File: config.mk
export PLATFORM = asap7
export DESIGN_NAME = fp_mul_normalizer
export DESIGN_NICKNAME = d
export VERILOG_FILES = /design/src/rtl/fp_mul_normalizer.sv
export SDC_FILE = /design/constraint.sdc
export NUM_CORES = 1
export LEC_CHECK = 0
export BUFFER_PORTS_ARGS = -buffer_cell BUFx2_ASAP7_75t_R
export CAP_MARGIN = 15
export CORE_MARGIN = 1
export CORE_UTILIZATION = 55
export CORNER = BC
export DETAILED_ROUTE_END_ITERATION = 8
export HOLD_SLACK_MARGIN = 10.0
export PLACE_DENSITY_LB_ADDON = 0.1
export SETUP_SLACK_MARGIN = 2.0
export SYNTH_ARGS = -nofsm -noshare
export SYNTH_HDL_FRONTEND = slang
export SYNTH_SLANG_ARGS = --single-unit
File: constraint.sdc
# times in ps, capacitances in fF
create_clock -name clk -period 410 [get_ports clk]
set_clock_uncertainty 10 [all_clocks]
set_input_delay 41 -clock clk [delete_from_list [all_inputs] [get_ports clk]]
set_output_delay 41 -clock clk [all_outputs]
set_load 3 [all_outputs]
File: src/rtl/fp_mul_normalizer.sv
// Normalise/round stage of the binary32 multiplier: iterative one-shift-per-cycle
// normalisation with gradual underflow, RNE rounding. Define FP_MUL_FTZ_EN to flush tiny results to zero.
module fp_mul_normalizer #(
    parameter int EXP_W      = 10,
    parameter int MANT_W     = 48,
    parameter int TINY_LIMIT = -30
) (
    input  logic              clk,
    input  logic              rst,
    input  logic              ready,
    input  logic              in_sign,
    input  logic [EXP_W-1:0]  in_exp,
    input  logic [MANT_W-1:0] in_mant,
    input  logic              in_nan,
    input  logic              in_inf,
    input  logic              in_zero,
    output logic [31:0]       res,
    output logic              done,
    output logic              busy,
    output logic              overflow,
    output logic              underflow,
    output logic              inexact,
    output logic [1:0]        state_dbg
);

    // Handshake: ready is a one-cycle start strobe honoured only while busy=0;
    // done is a one-cycle pulse with res/flags registered on the same edge and
    // held until the next done. busy drops on the edge that raises done.

    // Two guard bits keep in_exp+1 and the rounding carry from wrapping.
    localparam int XW = EXP_W + 2;
    localparam logic signed [XW-1:0] ONE  = XW'(1);
    localparam logic signed [XW-1:0] EMAX = XW'(255);
    localparam logic signed [XW-1:0] TINY = XW'(TINY_LIMIT);

    typedef enum logic [1:0] {
        IDLE  = 2'd0,
        NORM  = 2'd1,
        ROUND = 2'd2
    } state_t;

    state_t                 state_q, state_d;
    logic [MANT_W-1:0]      w_q, w_d;
    logic signed [XW-1:0]   exp_q, exp_d;
    logic                   sticky_q, sticky_d;
    logic                   sign_q, sign_d;
    logic                   spec_q, spec_d;
    logic [31:0]            spec_res_q, spec_res_d;
    logic [31:0]            res_d;
    logic                   done_d, busy_d, ovf_d, unf_d, inex_d;

    logic [MANT_W-1:0]      cap_w;
    logic                   cap_sticky;
    logic signed [XW-1:0]   cap_exp;

    logic                   rnd_g, rnd_rs, rnd_inc, rnd_hid;
    logic [24:0]            rnd_sum;
    logic signed [XW-1:0]   rnd_exp;
    logic [22:0]            rnd_frac;
    logic [7:0]             rnd_field;

    assign state_dbg = state_q;

    always_comb begin
        cap_w      = in_mant;
        cap_sticky = 1'b0;
        cap_exp    = {{2{in_exp[EXP_W-1]}}, in_exp};
        if (in_mant[MANT_W-1]) begin
            cap_w      = in_mant >> 1;
            cap_sticky = in_mant[0];
            cap_exp    = cap_exp + ONE;
        end
        // Far too small to reach even the lowest subnormal: keep only stickiness.
        if (cap_exp < TINY) begin
            cap_w      = '0;
            cap_sticky = |in_mant;
            cap_exp    = ONE;
        end
    end

    always_comb begin
        rnd_g     = w_q[22];
        rnd_rs    = (|w_q[21:0]) | sticky_q;
        rnd_inc   = rnd_g & (rnd_rs | w_q[23]);
        rnd_sum   = {1'b0, w_q[46:23]} + {24'b0, rnd_inc};
        rnd_exp   = rnd_sum[24] ? exp_q + ONE : exp_q;
        rnd_frac  = rnd_sum[24] ? 23'd0 : rnd_sum[22:0];
        rnd_hid   = rnd_sum[24] | rnd_sum[23];
        rnd_field = rnd_hid ? rnd_exp[7:0] : 8'd0;
    end

    always_comb begin
        state_d    = state_q;
        w_d        = w_q;
        exp_d      = exp_q;
        sticky_d   = sticky_q;
        sign_d     = sign_q;
        spec_d     = 1'b0;
        spec_res_d = spec_res_q;
        res_d      = res;
        done_d     = 1'b0;
        busy_d     = busy;
        ovf_d      = overflow;
        unf_d      = underflow;
        inex_d     = inexact;

        case (state_q)
            IDLE: begin
                if (spec_q) begin
                    done_d = 1'b1;
                    busy_d = 1'b0;
                    res_d  = spec_res_q;
                    ovf_d  = 1'b0;
                    unf_d  = 1'b0;
                    inex_d = 1'b0;
                end else if (ready) begin
                    busy_d = 1'b1;
                    sign_d = in_sign;
                    if (in_nan) begin
                        spec_d     = 1'b1;
                        spec_res_d = 32'h7FC0_0000;
                    end else if (in_inf) begin
                        spec_d     = 1'b1;
                        spec_res_d = {in_sign, 8'hFF, 23'd0};
                    end else if (in_zero) begin
                        spec_d     = 1'b1;
                        spec_res_d = {in_sign, 31'd0};
                    end else begin
                        w_d      = cap_w;
                        exp_d    = cap_exp;
                        sticky_d = cap_sticky;
                        state_d  = NORM;
                    end
                end
            end
            NORM: begin
                if ((w_q == '0) && !sticky_q) begin
                    state_d = ROUND;
                end else if (exp_q < ONE) begin
`ifdef FP_MUL_FTZ_EN
                    state_d = ROUND;
`else
                    w_d      = w_q >> 1;
                    sticky_d = sticky_q | w_q[0];
                    exp_d    = exp_q + ONE;
`endif
                end else if (!w_q[46] && (exp_q > ONE) && (w_q != '0)) begin
                    w_d   = w_q << 1;
                    exp_d = exp_q - ONE;
                end else begin
                    state_d = ROUND;
                end
            end
            ROUND: begin
                done_d  = 1'b1;
                busy_d  = 1'b0;
                state_d = IDLE;
`ifdef FP_MUL_FTZ_EN
                if (exp_q < ONE) begin
                    res_d  = {sign_q, 31'd0};
                    ovf_d  = 1'b0;
                    unf_d  = 1'b1;
                    inex_d = (w_q != '0) | sticky_q;
                end else
`endif
                if (rnd_exp >= EMAX) begin
                    res_d  = {sign_q, 8'hFF, 23'd0};
                    ovf_d  = 1'b1;
                    inex_d = 1'b1;
                    unf_d  = ~w_q[46];
                end else begin
                    res_d  = {sign_q, rnd_field, rnd_frac};
                    ovf_d  = 1'b0;
                    inex_d = rnd_g | rnd_rs;
                    unf_d  = (rnd_g | rnd_rs) & ~w_q[46];
                end
            end
            default: state_d = IDLE;
        endcase
    end

    always_ff @(posedge clk or posedge rst) begin
        if (rst) begin
            state_q    <= IDLE;
            w_q        <= '0;
            exp_q      <= '0;
            sticky_q   <= 1'b0;
            sign_q     <= 1'b0;
            spec_q     <= 1'b0;
            spec_res_q <= 32'd0;
            res        <= 32'd0;
            done       <= 1'b0;
            busy       <= 1'b0;
            overflow   <= 1'b0;
            underflow  <= 1'b0;
            inexact    <= 1'b0;
        end else begin
            state_q    <= state_d;
            w_q        <= w_d;
            exp_q      <= exp_d;
            sticky_q   <= sticky_d;
            sign_q     <= sign_d;
            spec_q     <= spec_d;
            spec_res_q <= spec_res_d;
            res        <= res_d;
            done       <= done_d;
            busy       <= busy_d;
            overflow   <= ovf_d;
            underflow  <= unf_d;
            inexact    <= inex_d;
        end
    end

endmodule

==> results of run 1 <==
path summary, 6_finish.rpt:
| check | slack (ps) | startpoint | cells after the start | to |
|---|---|---|---|---|
| worst min-delay path | 14 | in_sign | 5 | sign_q$_DFFE_PP0P_ |
| worst min register to register | 29 | res[29]$_DFFE_PP0P_ | 1 | res[29]$_DFFE_PP0P_ |
| worst max register to register | 66 | w_q[25]$_DFFE_PP0P_ | 8 | res[22]$_DFFE_PP0P_ |
| max in group asynchronous | 281 | rst | 4 | w_q[39]$_DFFE_PP0P_ |
| worst max-delay path | 66 | w_q[25]$_DFFE_PP0P_ | 8 | res[22]$_DFFE_PP0P_ |
| min in group asynchronous | 14 | rst | 3 | res[31]$_DFFE_PP0P_ |
routing by layer:
metal	routed length, µm	vias up	track usage	share of wire
M2	948	4971	0.283	0.38
M6	0	0	0	0
M5	58	0	0.0246	0.023
M3	1210	637	0.226	0.48
M7	0	-	0	0
M1	-	3317	-	-
M4	289	64	0.0225	0.12
state kept, by name, indices dropped and copies added, names as in the netlist:
signal      cells
w_q            48
res            32
exp_q          12
spec_res_q      3
state_dbg       2
busy            1
done            1
inexact         1
overflow        1
sign_q          1
spec_q          1
sticky_q        1
underflow       1
through the flow:
step                instance area, µm²  hold slack [ps]
global route                       126             11.7
CTS                                126             11.8
floorplan                          117             27.2
global placement                   123             28.4
finish                             126             13.6
detailed placement                 123             28.7
final cells by class:
cell class	count	area (µm²)
Clock buffer	11	1.33
Clock inverter	5	0.642
Fill cell	1178	74.2
Inverter	68	2.99
Multi-Input combinational cell	622	63.4
Sequential cell	105	39.8
Tap cell	104	3.03
Tie cell	105	4.59
Timing Repair Buffer	131	10.1
where the power goes:
part / leakage [µW] / switching [µW] / total, µW / internal, µW
Combinational: 0.0536 / 662 / 1330 / 663
Clock: 0.00139 / 138 / 226 / 88.6
Sequential: 0.0120 / 266 / 926 / 660
Total: 0.0670 / 1070 / 2480 / 1410
cell families after synthesis:
kind of cell,Yosys count,synth area share
AND/OR/NAND/NOR,346,0.282
AO/OA/AOI/OAI,250,0.243
buffers and inverters,152,0.0857
flip-flops,105,0.353
XOR/XNOR,26,0.0369
other,1,0.000387
cells in the mapped netlist, drive strengths merged (2+ instances only):
master     instances
OR3               23
OA21              63
AO21              65
AND3              20
NAND3              2
XOR2              13
AND5               6
DFFASRHQN        105
BUF               84
AND2              57
AO31               2
OA211              5
OR2               23
OAI21             15
OR5               10
AOI21              3
OR4               24
AO32              71
NAND2            154
INV               68
NOR3               3
XNOR2             13
NOR2               9
AOI22              8
AO221              9
AND4              15
OAI22              6
repair_timing:
| action | in CTS | in global routing |
|---|---|---|
| endpoints found under the setup margin | 0 | 0 |
| endpoints found under the hold margin | 10 | 0 |
| hold buffers | 7 | 0 |
critical path, stage by stage (launching register included):
cell	delay, ps
DFFASRHQNx1	62
OR4x2	45
OR4x1	59
OA21x2	28
OR5x1	32
AO21x1	20
BUFx3	20
AND2x2	30
AO221x1	26
==> flow_summary.html, run 1 <==
<table>
<tr><th>Metric</th><th>Value</th></tr>
<tr><th colspan="2">Worst setup path</th></tr>
<tr><td>Startpoint types</td><td>flip-flop</td></tr>
<tr><td>Kind of end point of the critical path</td><td>flip-flop</td></tr>
<tr><td>Worst EP arrival</td><td>380 ps</td></tr>
<tr><td>Critical path class</td><td>flip-flop to flip-flop</td></tr>
<tr><td>Critical path data required time</td><td>around 450 ps</td></tr>
<tr><td>CP Max Fanout</td><td>16</td></tr>
<tr><th colspan="2">Yosys</th></tr>
<tr><td>Proportion of register bits with asynchronous set or reset after synthesis</td><td>1.00</td></tr>
<tr><td>Synth Cell Area</td><td>between 100 and 150 µm²</td></tr>
<tr><td>Most frequently used flop master after synthesis</td><td>DFFASRHQNx1</td></tr>
<tr><td>Synthesis-stage register bit count</td><td>105</td></tr>
<tr><td>Post-synthesis instance total</td><td>880</td></tr>
<tr><td>Synth Warn #</td><td>1</td></tr>
<tr><td>Number of different library cells in the post-synthesis netlist</td><td>37</td></tr>
<tr><td>Avg Cell Area, Syn</td><td>0.128 µm²</td></tr>
<tr><td>Post-synth top area share</td><td>0.353</td></tr>
<tr><td>Main area contributors after synthesis</td><td>DFFASRHQNx1 35%, NAND2x1 12%, AO32x1 7.3%, OA21x2 5.7%, AO21x1 5.0%</td></tr>
<tr><td>Seq/Total Area, Yosys</td><td>0.353</td></tr>
<tr><td>Library cell occupying the most area in the post-synthesis netlist</td><td>DFFASRHQNx1</td></tr>
<tr><th colspan="2">Finish</th></tr>
<tr><td>Number of nets at the end of the flow</td><td>approximately 1100</td></tr>
<tr><td># diodes</td><td>0</td></tr>
<tr><td>Leading cell types in the layout, fill and taps excluded</td><td>154 x NAND2x1, 110 x BUFx2, 105 x DFFASRHQNx1, 105 x TIEHIx1, 70 x AO32x1</td></tr>
<tr><td>Final Core Density</td><td>0.629</td></tr>
<tr><td>Proportion of layout cells with a drive suffix above 1</td><td>0.313</td></tr>
<tr><td>Final cell count without fillers</td><td>1151</td></tr>
<tr><td>Leading cell type in the layout, fill and taps excluded</td><td>NAND2x1</td></tr>
<tr><td>Syn-to-layout area delta</td><td>11.5%</td></tr>
<tr><th colspan="2">Placed design</th></tr>
<tr><td>Count of placed standard cells including taps</td><td>about 1100</td></tr>
<tr><td>Pre-CTS WS</td><td>about 72 ps</td></tr>
<tr><td>DP HPWL</td><td>1820 µm</td></tr>
<tr><td># port buffers</td><td>103</td></tr>
<tr><td>RePlAce Congestion</td><td>between 0.5 and 0.6</td></tr>
<tr><th colspan="2">Route</th></tr>
<tr><td>DRC violation total after the first TritonRoute iteration</td><td>326</td></tr>
<tr><td>Total Wirelength</td><td>2510 µm</td></tr>
<tr><td>Number of vias after detailed routing</td><td>approximately 9000</td></tr>
<tr><td>Total DRC errors in the routed layout</td><td>0</td></tr>
<tr><td>Antenna Nets Post-Route</td><td>0</td></tr>
<tr><td>Drt first pass iters</td><td>4</td></tr>
<tr><td>Wire per inst</td><td>2.18 µm</td></tr>
<tr><td>Vias per cell</td><td>around 7.8</td></tr>
<tr><th colspan="2">STA</th></tr>
<tr><td>Final-report setup violation count</td><td>0</td></tr>
<tr><td>Unrepaired setup endpoints after global routing</td><td>no</td></tr>
<tr><td>Number of slew-limit violations in the final report</td><td>0</td></tr>
<tr><td>Final critical-path required period</td><td>344 ps</td></tr>
<tr><td>Setup TNS</td><td>0 ps</td></tr>
<tr><td>Final critical-path setup slack</td><td>roughly 66 ps</td></tr>
<tr><td>Worst max-slew margin expressed relative to the limit</td><td>0.513</td></tr>
<tr><td>Final Hold Vio Count</td><td>0</td></tr>
<tr><td>Worst-Margin Slew</td><td>156 ps</td></tr>
<tr><td>F_max</td><td>2910 MHz</td></tr>
<tr><td>Final period utilization</td><td>0.839</td></tr>
<tr><th colspan="2">Global routing</th></tr>
<tr><td>Via count of the first global-routing pass</td><td>8147</td></tr>
<tr><td>Global-route congestion overflow total</td><td>0</td></tr>
<tr><td>First-pass GRT wire length</td><td>roughly 4000 µm</td></tr>
<tr><td>Largest net degree at the start of global routing</td><td>65</td></tr>
<tr><td>Global router's overall resource usage</td><td>0.114</td></tr>
<tr><th colspan="2">Floorplan</th></tr>
<tr><td>Horizontal die dimension</td><td>between 15 and 20 µm</td></tr>
<tr><td>Die outline height</td><td>~16 µm</td></tr>
<tr><td>Starting utilization of the core area</td><td>0.564</td></tr>
<tr><td>Die Footprint</td><td>between 200 and 300 µm²</td></tr>
<tr><td>Placeable core area</td><td>between 200 and 250 µm²</td></tr>
<tr><td>Std-Cell Rows</td><td>52</td></tr>
<tr><td>I/O Pins</td><td>between 100 and 150</td></tr>
<tr><th colspan="2">CTS</th></tr>
<tr><td>Clock transition time at the flip-flop clock pins of the worst setup and hold paths</td><td>about 24 ps</td></tr>
<tr><td>Clock Tree Buf Depth</td><td>2</td></tr>
<tr><td>Clock tree from TritonCTS</td><td>built</td></tr>
<tr><td>Max H-tree Level</td><td>3</td></tr>
<tr><td>Clock insertion delay at the later pin of the skew report</td><td>approximately 51 ps</td></tr>
<tr><td>Sink Count</td><td>between 100 and 150</td></tr>
<tr><td>Post-cts repair resize count</td><td>0</td></tr>
<tr><td>Cell at the root of the clock tree</td><td>BUFx4</td></tr>
<tr><td>Post-CTS setup repair buffer count</td><td>0</td></tr>
<tr><td>Number of buffers added by the clock tree synthesis step</td><td>9</td></tr>
<tr><th colspan="2">Job</th></tr>
<tr><td>MaxCap Viol Count</td><td>0</td></tr>
<tr><th colspan="2">Worst hold path</th></tr>
<tr><td>Path class of the lowest-slack min-delay path</td><td>input pin to flip-flop</td></tr>
<tr><th colspan="2">Outcome</th></tr>
<tr><td>Result of the run</td><td>finished clean</td></tr>
<tr><th colspan="2">Power and ir drop</th></tr>
<tr><td>Final Power</td><td>2480 µW</td></tr>
<tr><td>Leak</td><td>0.0670 µW</td></tr>
<tr><td>Areal power density over the cells</td><td>a little under 20000 mW/mm²</td></tr>
<tr><td>Max IR drop VDD</td><td>around 6000 µV</td></tr>
</table>
No activity file was read; power rests on OpenSTA's default activity.
==> run 2: changes to the inputs <==
==> constraint.sdc (replaced) <==
# times in ps, capacitances in fF
create_clock -name clk -period 330 [get_ports clk]
set_clock_uncertainty 10 [all_clocks]
set_input_delay 33 -clock clk [delete_from_list [all_inputs] [get_ports clk]]
set_output_delay 33 -clock clk [all_outputs]
set_load 3 [all_outputs]
==> run 2 against run 1 <==
Net effect:
- wire length up 0.48%
- via count rose by 1.4%
- first-iteration DRC count up 4.6%
- combinational power increased by 34%
- critical path depth unchanged
- global-route usage fell by 0.070 points
- cell count increased by 4.1%
- non-clock buffer count rose by 47
- count of clock-buffer cells in the layout is 1 lower
- critical path type unchanged
- largest cell class unchanged
- highest routed layer unchanged
==> flow_summary.html, run 2 (same netlist as run 1, synthesis figures left out) <==
<table>
<tr><th>Metric</th><th>Value</th></tr>
<tr><th colspan="2">Worst setup path</th></tr>
<tr><td>Reg2reg start</td><td>w_q[26]$_DFFE_PP0P_</td></tr>
<tr><td>CP Max Fanout</td><td>48 (+32)</td></tr>
<tr><td>Series of cell instances along the critical path</td><td>AND4x1 &gt; AND5x1 &gt; AND5x1 &gt; AO221x1 &gt; AO32x2 &gt; BUFx24 &gt; AO221x1 &gt; OA21x2</td></tr>
<tr><td>Stage delay of the slowest cell on the critical path</td><td>57 ps (-5 ps)</td></tr>
<tr><td>Startpoint types</td><td>flip-flop</td></tr>
<tr><td>Slowest cell on the critical path</td><td>DFFASRHQNx1</td></tr>
<tr><td>Critical path class</td><td>flip-flop to flip-flop</td></tr>
<tr><td>Kind of end point of the critical path</td><td>flip-flop</td></tr>
<tr><td>Flop-to-flop setup slack</td><td>9 ps (-57 ps)</td></tr>
<tr><td>Worst EP arrival</td><td>348 ps (-33 ps)</td></tr>
<tr><td>Number of cells traversed by the worst register-to-register path</td><td>8 (unchanged)</td></tr>
<tr><td>Endpoint of the most critical register-to-register path</td><td>w_q[22]$_DFFE_PP0P_</td></tr>
<tr><td>Critical path data required time</td><td>356 ps (-90 ps)</td></tr>
<tr><th colspan="2">Route</th></tr>
<tr><td>Wire per inst</td><td>2.10 µm (-3.5%)</td></tr>
<tr><td>Antenna Nets Post-Route</td><td>0 (unchanged)</td></tr>
<tr><td>Total Wirelength</td><td>2520 µm (+0.48%)</td></tr>
<tr><td>M4 Wirelength</td><td>281 µm (-2.8%)</td></tr>
<tr><td>Sum of M3 wire segment lengths after detailed routing</td><td>1200 µm (-0.74%)</td></tr>
<tr><td>Vias per cell</td><td>7.61 (-2.6%)</td></tr>
<tr><td>Drt first pass iters</td><td>4 (unchanged)</td></tr>
<tr><td>DRC violation total after the first TritonRoute iteration</td><td>341 (+4.6%)</td></tr>
<tr><td>Total DRC errors in the routed layout</td><td>0 (unchanged)</td></tr>
<tr><td>Number of vias after detailed routing</td><td>9117 (+1.4%)</td></tr>
<tr><td>Wire length on M2</td><td>961 µm (+1.4%)</td></tr>
<tr><th colspan="2">STA</th></tr>
<tr><td>Final Hold Vio Count</td><td>0 (unchanged)</td></tr>
<tr><td>Final critical-path required period</td><td>321 ps (-22.7 ps)</td></tr>
<tr><td>Worst-Margin Slew</td><td>149 ps (-6.59 ps)</td></tr>
<tr><td>Worst hold slack across all endpoints</td><td>12.4 ps (-1.21 ps)</td></tr>
<tr><td>F_max</td><td>3110 MHz (+7.1%)</td></tr>
<tr><td>Final-report setup violation count</td><td>0 (unchanged)</td></tr>
<tr><td>Unrepaired setup endpoints after global routing</td><td>no</td></tr>
<tr><td>Setup TNS</td><td>0 ps (unchanged)</td></tr>
<tr><td>Worst max-slew margin expressed relative to the limit</td><td>0.534 (+0.0206)</td></tr>
<tr><td>Number of slew-limit violations in the final report</td><td>0 (unchanged)</td></tr>
<tr><td>Final period utilization</td><td>0.974 (+0.135)</td></tr>
<tr><th colspan="2">Floorplan</th></tr>
<tr><td>Starting utilization of the core area</td><td>0.564 (unchanged)</td></tr>
<tr><td>Die outline height</td><td>16.3 µm (unchanged)</td></tr>
<tr><td>Std-Cell Rows</td><td>52 (unchanged)</td></tr>
<tr><td>Die Footprint</td><td>267 µm² (unchanged)</td></tr>
<tr><td>Placeable core area</td><td>200 µm² (unchanged)</td></tr>
<tr><td>I/O Pins</td><td>104 (unchanged)</td></tr>
<tr><td>Horizontal die dimension</td><td>16.3 µm (unchanged)</td></tr>
<tr><th colspan="2">Worst hold path</th></tr>
<tr><td>WHS Path Cells</td><td>4 (-1)</td></tr>
<tr><td>Hold path startpoint</td><td>in_mant[4]</td></tr>
<tr><td>Worst Hold Path EP</td><td>w_q[4]$_DFFE_PP0P_</td></tr>
<tr><td>Path class of the lowest-slack min-delay path</td><td>input pin to flip-flop</td></tr>
<tr><th colspan="2">CTS</th></tr>
<tr><td>Max H-tree Level</td><td>3 (unchanged)</td></tr>
<tr><td>Clock insertion delay at the later pin of the skew report</td><td>52 ps (about the same)</td></tr>
<tr><td>Number of buffers added by the clock tree synthesis step</td><td>9 (unchanged)</td></tr>
<tr><td>Clock tree from TritonCTS</td><td>built</td></tr>
<tr><td>Sink Count</td><td>105 (unchanged)</td></tr>
<tr><td>Clock Tree Buf Depth</td><td>2 (unchanged)</td></tr>
<tr><td>Clock transition time at the flip-flop clock pins of the worst setup and hold paths</td><td>26 ps (+2 ps)</td></tr>
<tr><td>Cell at the root of the clock tree</td><td>BUFx4</td></tr>
<tr><th colspan="2">Power and ir drop</th></tr>
<tr><td>Max IR drop VDD</td><td>8010 µV (+34%)</td></tr>
<tr><td>Final Power</td><td>3130 µW (+26%)</td></tr>
<tr><td>Areal power density over the cells</td><td>24100 mW/mm² (+22%)</td></tr>
<tr><td>Leak</td><td>0.0702 µW (+4.8%)</td></tr>
<tr><th colspan="2">Finish</th></tr>
<tr><td>Flip-flop count of the largest register, all copies and words added</td><td>48 (unchanged)</td></tr>
<tr><td>Final std cell area, no fill</td><td>130 µm² (+3.2%)</td></tr>
<tr><td>Largest registers</td><td>w_q x48, res x32, exp_q x12</td></tr>
<tr><td>Number of nets at the end of the flow</td><td>1154 (+4.2%)</td></tr>
<tr><td>Syn-to-layout area delta</td><td>15.1%</td></tr>
<tr><td>Proportion of layout cells with a drive suffix above 1</td><td>0.343 (+0.0295)</td></tr>
<tr><td># diodes</td><td>0 (unchanged)</td></tr>
<tr><td>Register name with the most flops</td><td>w_q</td></tr>
<tr><td>Leading cell types in the layout, fill and taps excluded</td><td>154 x NAND2x1, 140 x BUFx2, 105 x DFFASRHQNx1, 105 x TIEHIx1, 70 x AO32x1</td></tr>
<tr><td>Leading cell type in the layout, fill and taps excluded</td><td>NAND2x1</td></tr>
<tr><th colspan="2">Global routing</th></tr>
<tr><td>Global-route congestion overflow total</td><td>0 (unchanged)</td></tr>
<tr><td>M3 Usage GRT</td><td>0.221 (-0.00432)</td></tr>
<tr><td>GR peak layer</td><td>M2</td></tr>
<tr><td>Global router's overall resource usage</td><td>0.113 (-0.000701)</td></tr>
<tr><td>M2 demand-to-capacity share in global routing</td><td>0.283 (-0.000652)</td></tr>
<tr><td>Via count of the first global-routing pass</td><td>8091 (-0.69%)</td></tr>
<tr><td>First-pass GRT wire length</td><td>3980 µm (-0.33%)</td></tr>
<tr><td>Largest net degree at the start of global routing</td><td>64 (-1.5%)</td></tr>
<tr><td>M4 demand-to-capacity share in global routing</td><td>0.0224 (-0.000148)</td></tr>
<tr><th colspan="2">Placed design</th></tr>
<tr><td>RePlAce Congestion</td><td>0.579 (+0.31%)</td></tr>
<tr><td>Cell area after placement</td><td>125 µm² (+1.7%)</td></tr>
<tr><td># port buffers</td><td>103 (unchanged)</td></tr>
<tr><td>DP HPWL</td><td>1810 µm (-0.49%)</td></tr>
<tr><th colspan="2">Job</th></tr>
<tr><td>MaxCap Viol Count</td><td>0 (unchanged)</td></tr>
<tr><th colspan="2">Outcome</th></tr>
<tr><td>Result of the run</td><td>finished clean</td></tr>
</table>
## run 2: where the power goes
part           total (µW)  internal, µW  switching, µW
clock                 263          84.7            178
combinational        1780           883            897
sequential           1090           819            267
total                3130          1790           1340
## run 2: how the worst max path moves through the flow
stage / start / slack (ps) / to / cells past startpoint
after floorplan: w_q[24]$_DFFE_PP0P_ / 33 / res[24]$_DFFE_PP0P_ / 11
after detailed placement: w_q[26]$_DFFE_PP0P_ / 27 / res[11]$_DFFE_PP0P_ / 8
after CTS: w_q[26]$_DFFE_PP0P_ / 21 / res[19]$_DFFE_PP0P_ / 8
final: w_q[26]$_DFFE_PP0P_ / 9 / w_q[22]$_DFFE_PP0P_ / 8
after global routing: w_q[26]$_DFFE_PP0P_ / 13 / res[13]$_DFFE_PP0P_ / 8
after global placement: w_q[26]$_DFFE_PP0P_ / 29 / res[9]$_DFFE_PP0P_ / 8
## run 2: area by class of cell
cell class | instances | area [µm²]
timing repair buffer | 178 | 14.3
multi-input combinational | 622 | 63.4
tie | 105 | 4.59
tap | 104 | 3.03
inverter | 68 | 2.99
clock buffer | 10 | 0.991
clock inverter | 6 | 0.816
fill | 1169 | 70.2
sequential | 105 | 39.8
## run 2: stage by stage
step	setup slack, ps	instances	util
floorplan	32.9	984	-
finish	8.61	1198	0.649
detailed placement	27.1	1146	0.627
global placement	29.4	1146	0.627
CTS	21.3	1192	0.647
global route	12.6	1198	0.649
## run 2: critical path: cells and delay by family (launching register included)
kind / cells / cell delay [ps]
compound gates: 4 / 101
simple gates: 3 / 95
flops: 1 / 57
buf+inv: 1 / 26
## run 2: repair_timing
item                                   4_1_cts  5_1_grt
resized for setup                            0        0
endpoints found under the hold margin       64        6
hold buffers                                30        6
setup buffers                                0        0
## run 2: routing by layer
layer	vias to the layer above	share of wire
M7	-	0
M6	0	0
M5	0	0.029
M4	70	0.11
M3	595	0.48
M2	5041	0.38
M1	3411	-
==> run 3: changes to the inputs <==
--- a/config.mk
+++ b/config.mk
@@ -12,7 +12,7 @@
 export CORNER = BC
 export DETAILED_ROUTE_END_ITERATION = 8
 export HOLD_SLACK_MARGIN = 10.0
-export PLACE_DENSITY_LB_ADDON = 0.1
+export PLACE_DENSITY = 0.75
 export SETUP_SLACK_MARGIN = 2.0
 export SYNTH_ARGS = -nofsm -noshare
 export SYNTH_HDL_FRONTEND = slang
==> run 3 against run 2 <==
Net effect:
- clock power is 3% higher
- total power increased by 0.69%
- sequential cell count unchanged
- largest power group unchanged
- non-clock buffer count up 17
- die area unchanged
- first-iteration DRC count decreased by 11%
- combinational power hardly changed
- count of clock-buffer cells in the layout is 1 lower
- sequential share of layout area shrank 0.37 points
- wire length is 0.71% lower
- via count up 0.75%
==> flow_summary.html, run 3 (same netlist as run 1, synthesis figures left out) <==
<table>
<tr><th>Metric</th><th>Value</th></tr>
<tr><th colspan="2">Placed design</th></tr>
<tr><td>RePlAce Congestion</td><td>0.572 (-1.2%)</td></tr>
<tr><td>DP HPWL</td><td>1820 µm (+0.48%)</td></tr>
<tr><td>Count of placed standard cells including taps</td><td>1152 (+0.52%)</td></tr>
<tr><td>Pre-CTS WS</td><td>27.6 ps (+0.506 ps)</td></tr>
<tr><td># port buffers</td><td>103 (unchanged)</td></tr>
<tr><th colspan="2">Worst setup path</th></tr>
<tr><td>Worst EP arrival</td><td>340 ps (-8 ps)</td></tr>
<tr><td>Most frequent cell on the critical path</td><td>OR4x1</td></tr>
<tr><td>Startpoint types</td><td>flip-flop</td></tr>
<tr><td>CP Max Fanout</td><td>16 (-67%)</td></tr>
<tr><td>Stage delay of the slowest cell on the critical path</td><td>58 ps (about the same)</td></tr>
<tr><td>Critical path data required time</td><td>359 ps (+2 ps)</td></tr>
<tr><td>Reg2reg start</td><td>w_q[26]$_DFFE_PP0P_</td></tr>
<tr><td>Flop-to-flop setup slack</td><td>19 ps (+10 ps)</td></tr>
<tr><td>Number of cells traversed by the worst register-to-register path</td><td>8 (unchanged)</td></tr>
<tr><td>Series of cell instances along the critical path</td><td>OR4x1 &gt; OR4x1 &gt; BUFx3 &gt; NOR3x1 &gt; OR5x1 &gt; AO21x1 &gt; AND2x2 &gt; AO32x1</td></tr>
<tr><td>Slowest cell on the critical path</td><td>DFFASRHQNx1</td></tr>
<tr><td>Kind of end point of the critical path</td><td>flip-flop</td></tr>
<tr><td>Endpoint of the most critical register-to-register path</td><td>res[18]$_DFFE_PP0P_</td></tr>
<tr><td>Critical path class</td><td>flip-flop to flip-flop</td></tr>
<tr><th colspan="2">CTS</th></tr>
<tr><td>Clock transition time at the flip-flop clock pins of the worst setup and hold paths</td><td>28 ps (+2 ps)</td></tr>
<tr><td>Sink Count</td><td>105 (unchanged)</td></tr>
<tr><td>Clock tree from TritonCTS</td><td>built</td></tr>
<tr><td>Clock Tree Buf Depth</td><td>2 (unchanged)</td></tr>
<tr><td>Clock insertion delay at the later pin of the skew report</td><td>53 ps (about the same)</td></tr>
<tr><td>Cell at the root of the clock tree</td><td>BUFx4</td></tr>
<tr><td>Post-cts repair resize count</td><td>0 (unchanged)</td></tr>
<tr><td>Max H-tree Level</td><td>3 (unchanged)</td></tr>
<tr><td>Number of buffers added by the clock tree synthesis step</td><td>9 (unchanged)</td></tr>
<tr><th colspan="2">STA</th></tr>
<tr><td>Worst-Margin Slew</td><td>138 ps (-11.2 ps)</td></tr>
<tr><td>Worst max-slew margin expressed relative to the limit</td><td>0.569 (+0.0351)</td></tr>
<tr><td>Final Hold Vio Count</td><td>0 (unchanged)</td></tr>
<tr><td>Final period utilization</td><td>0.943 (-0.0305)</td></tr>
<tr><td>Number of slew-limit violations in the final report</td><td>0 (unchanged)</td></tr>
<tr><td>F_max</td><td>3210 MHz (+3.2%)</td></tr>
<tr><td>Unrepaired setup endpoints after global routing</td><td>no</td></tr>
<tr><td>Final critical-path setup slack</td><td>18.7 ps (+10.1 ps)</td></tr>
<tr><td>Final critical-path required period</td><td>311 ps (-10.1 ps)</td></tr>
<tr><td>Final-report setup violation count</td><td>0 (unchanged)</td></tr>
<tr><td>Setup TNS</td><td>0 ps (unchanged)</td></tr>
<tr><th colspan="2">Floorplan</th></tr>
<tr><td>Die Footprint</td><td>267 µm² (unchanged)</td></tr>
<tr><td>Placeable core area</td><td>200 µm² (unchanged)</td></tr>
<tr><td>Horizontal die dimension</td><td>16.3 µm (unchanged)</td></tr>
<tr><td>Std-Cell Rows</td><td>52 (unchanged)</td></tr>
<tr><td>Starting utilization of the core area</td><td>0.564 (unchanged)</td></tr>
<tr><td>I/O Pins</td><td>104 (unchanged)</td></tr>
<tr><td>Die outline height</td><td>16.3 µm (unchanged)</td></tr>
<tr><th colspan="2">Finish</th></tr>
<tr><td>Leading cell type in the layout, fill and taps excluded</td><td>NAND2x1</td></tr>
<tr><td>Proportion of layout cells with a drive suffix above 1</td><td>0.353 (+0.0101)</td></tr>
<tr><td>Flip-flop count of the largest register, all copies and words added</td><td>48 (unchanged)</td></tr>
<tr><td>Multi-input combinational cell area</td><td>63.4 µm² (unchanged)</td></tr>
<tr><td>Area taken by flip-flops and latches</td><td>39.8 µm² (unchanged)</td></tr>
<tr><td>Number of nets at the end of the flow</td><td>1171 (+1.5%)</td></tr>
<tr><td>Largest registers</td><td>w_q x48, res x32, exp_q x12</td></tr>
<tr><td>Final cell count without fillers</td><td>1215 (+1.4%)</td></tr>
<tr><td>Syn-to-layout area delta</td><td>16.5%</td></tr>
<tr><td># fillers</td><td>1153 (-1.4%)</td></tr>
<tr><td># diodes</td><td>0 (unchanged)</td></tr>
<tr><td>Leading cell types in the layout, fill and taps excluded</td><td>154 x NAND2x1, 150 x BUFx2, 105 x DFFASRHQNx1, 105 x TIEHIx1, 70 x AO32x1</td></tr>
<tr><td>Register name with the most flops</td><td>w_q</td></tr>
<tr><th colspan="2">Global routing</th></tr>
<tr><td>First-pass GRT wire length</td><td>4020 µm (+0.88%)</td></tr>
<tr><td>Largest net degree at the start of global routing</td><td>64 (unchanged)</td></tr>
<tr><td>Via count of the first global-routing pass</td><td>8343 (+3.1%)</td></tr>
<tr><td>Global-route congestion overflow total</td><td>0 (unchanged)</td></tr>
<tr><td>Global router's overall resource usage</td><td>0.114 (+0.000623)</td></tr>
<tr><th colspan="2">Route</th></tr>
<tr><td>Total DRC errors in the routed layout</td><td>0 (unchanged)</td></tr>
<tr><td>Drt first pass iters</td><td>4 (unchanged)</td></tr>
<tr><td>Antenna Nets Post-Route</td><td>0 (unchanged)</td></tr>
<tr><td>Total Wirelength</td><td>2500 µm (-0.71%)</td></tr>
<tr><td>DRC violation total after the first TritonRoute iteration</td><td>302 (-11%)</td></tr>
<tr><td>Number of vias after detailed routing</td><td>9185 (+0.75%)</td></tr>
<tr><td>Wire per inst</td><td>2.06 µm (-2.1%)</td></tr>
<tr><td>Vias per cell</td><td>7.56 (-0.66%)</td></tr>
<tr><th colspan="2">Worst hold path</th></tr>
<tr><td>WHS Path Cells</td><td>4 (unchanged)</td></tr>
<tr><td>Hold path startpoint</td><td>in_mant[20]</td></tr>
<tr><td>Worst Hold Path EP</td><td>w_q[20]$_DFFE_PP0P_</td></tr>
<tr><td>Path class of the lowest-slack min-delay path</td><td>input pin to flip-flop</td></tr>
<tr><th colspan="2">Job</th></tr>
<tr><td>MaxCap Viol Count</td><td>0 (unchanged)</td></tr>
<tr><th colspan="2">Outcome</th></tr>
<tr><td>Result of the run</td><td>finished clean</td></tr>
<tr><th colspan="2">Power and ir drop</th></tr>
<tr><td>Leak</td><td>0.0709 µW (+1.0%)</td></tr>
<tr><td>Areal power density over the cells</td><td>24000 mW/mm² (-0.51%)</td></tr>
<tr><td>Max IR drop VDD</td><td>7180 µV (-10%)</td></tr>
</table>
-- run 3: cell types whose count changed in the layout (fill, tap and decap cells not counted), sizes merged --
| cell | previous run | this run |
|---|---|---|
| CKINVDC | 1 | 3 |
| BUF | 188 | 204 |
| INV | 73 | 72 |
-- run 3: metal layers --
metal  global-route usage  share of wire  up-vias  wire length [µm]
M2                  0.279           0.37     5018               926
M7                      0              0        -                 0
M6                      0              0        0                 0
M4                 0.0200           0.12       63               298
M3                  0.228           0.48      659              1210
M1                      -              -     3445                 -
M5                 0.0278          0.025        0                63
-- run 3: worst max path at each step --
stage	start	end	slack [ps]	cells past startpoint
global route	w_q[26]$_DFFE_PP0P_	res[20]$_DFFE_PP0P_	8	8
finish	w_q[26]$_DFFE_PP0P_	res[18]$_DFFE_PP0P_	19	8
global placement	w_q[26]$_DFFE_PP0P_	res[9]$_DFFE_PP0P_	32	8
floorplan	w_q[24]$_DFFE_PP0P_	res[24]$_DFFE_PP0P_	33	11
CTS	w_q[26]$_DFFE_PP0P_	res[20]$_DFFE_PP0P_	23	8
detailed placement	w_q[26]$_DFFE_PP0P_	res[13]$_DFFE_PP0P_	28	8
-- run 3: critical path, delay by kind of cell, from the launching register on --
family / cells / cell delay (ps)
AOI/OAI and AO/OA: 2 / 42
buffers and inverters: 1 / 27
DFF: 1 / 58
and+or+nand+nor: 5 / 154
-- run 3: cell type report --
| type | count | share of cell area |
|---|---|---|
| timing repair buffer | 195 | 0.117 |
| tap | 104 | 0.0231 |
| multi-input combinational | 622 | 0.482 |
| clock buffer | 9 | 0.00699 |
| sequential | 105 | 0.303 |
| tie | 105 | 0.0349 |
| clock inverter | 7 | 0.0104 |
| inverter | 68 | 0.0227 |
-- run 3: timing repair --
item                      CTS  global route
setup buffers               0             0
hold buffers               45             2
hold endpoints to repair   76             2
-- run 3: power breakdown --
part / switching, µW / total, µW / leakage [µW] / internal (µW)
Combinational: 912 / 1800 / 0.0576 / 890
Clock: 187 / 272 / 0.00127 / 85.0
Sequential: 259 / 1080 / 0.0120 / 819
Total: 1360 / 3150 / 0.0709 / 1790
-- run 3: metrics by stage --
step / hold slack [ps] / power, µW / util / cell area [µm²]
2_1_floorplan: 26.7 / 2600 / - / 117
3_3_place_gp: 28.6 / 2850 / 0.628 / 126
3_5_place_dp: 28.7 / 2870 / 0.628 / 126
4_1_cts: 10.0 / 3150 / 0.656 / 131
5_1_grt: 10.0 / 3260 / 0.657 / 131
6_report: 11.3 / 3150 / 0.657 / 131
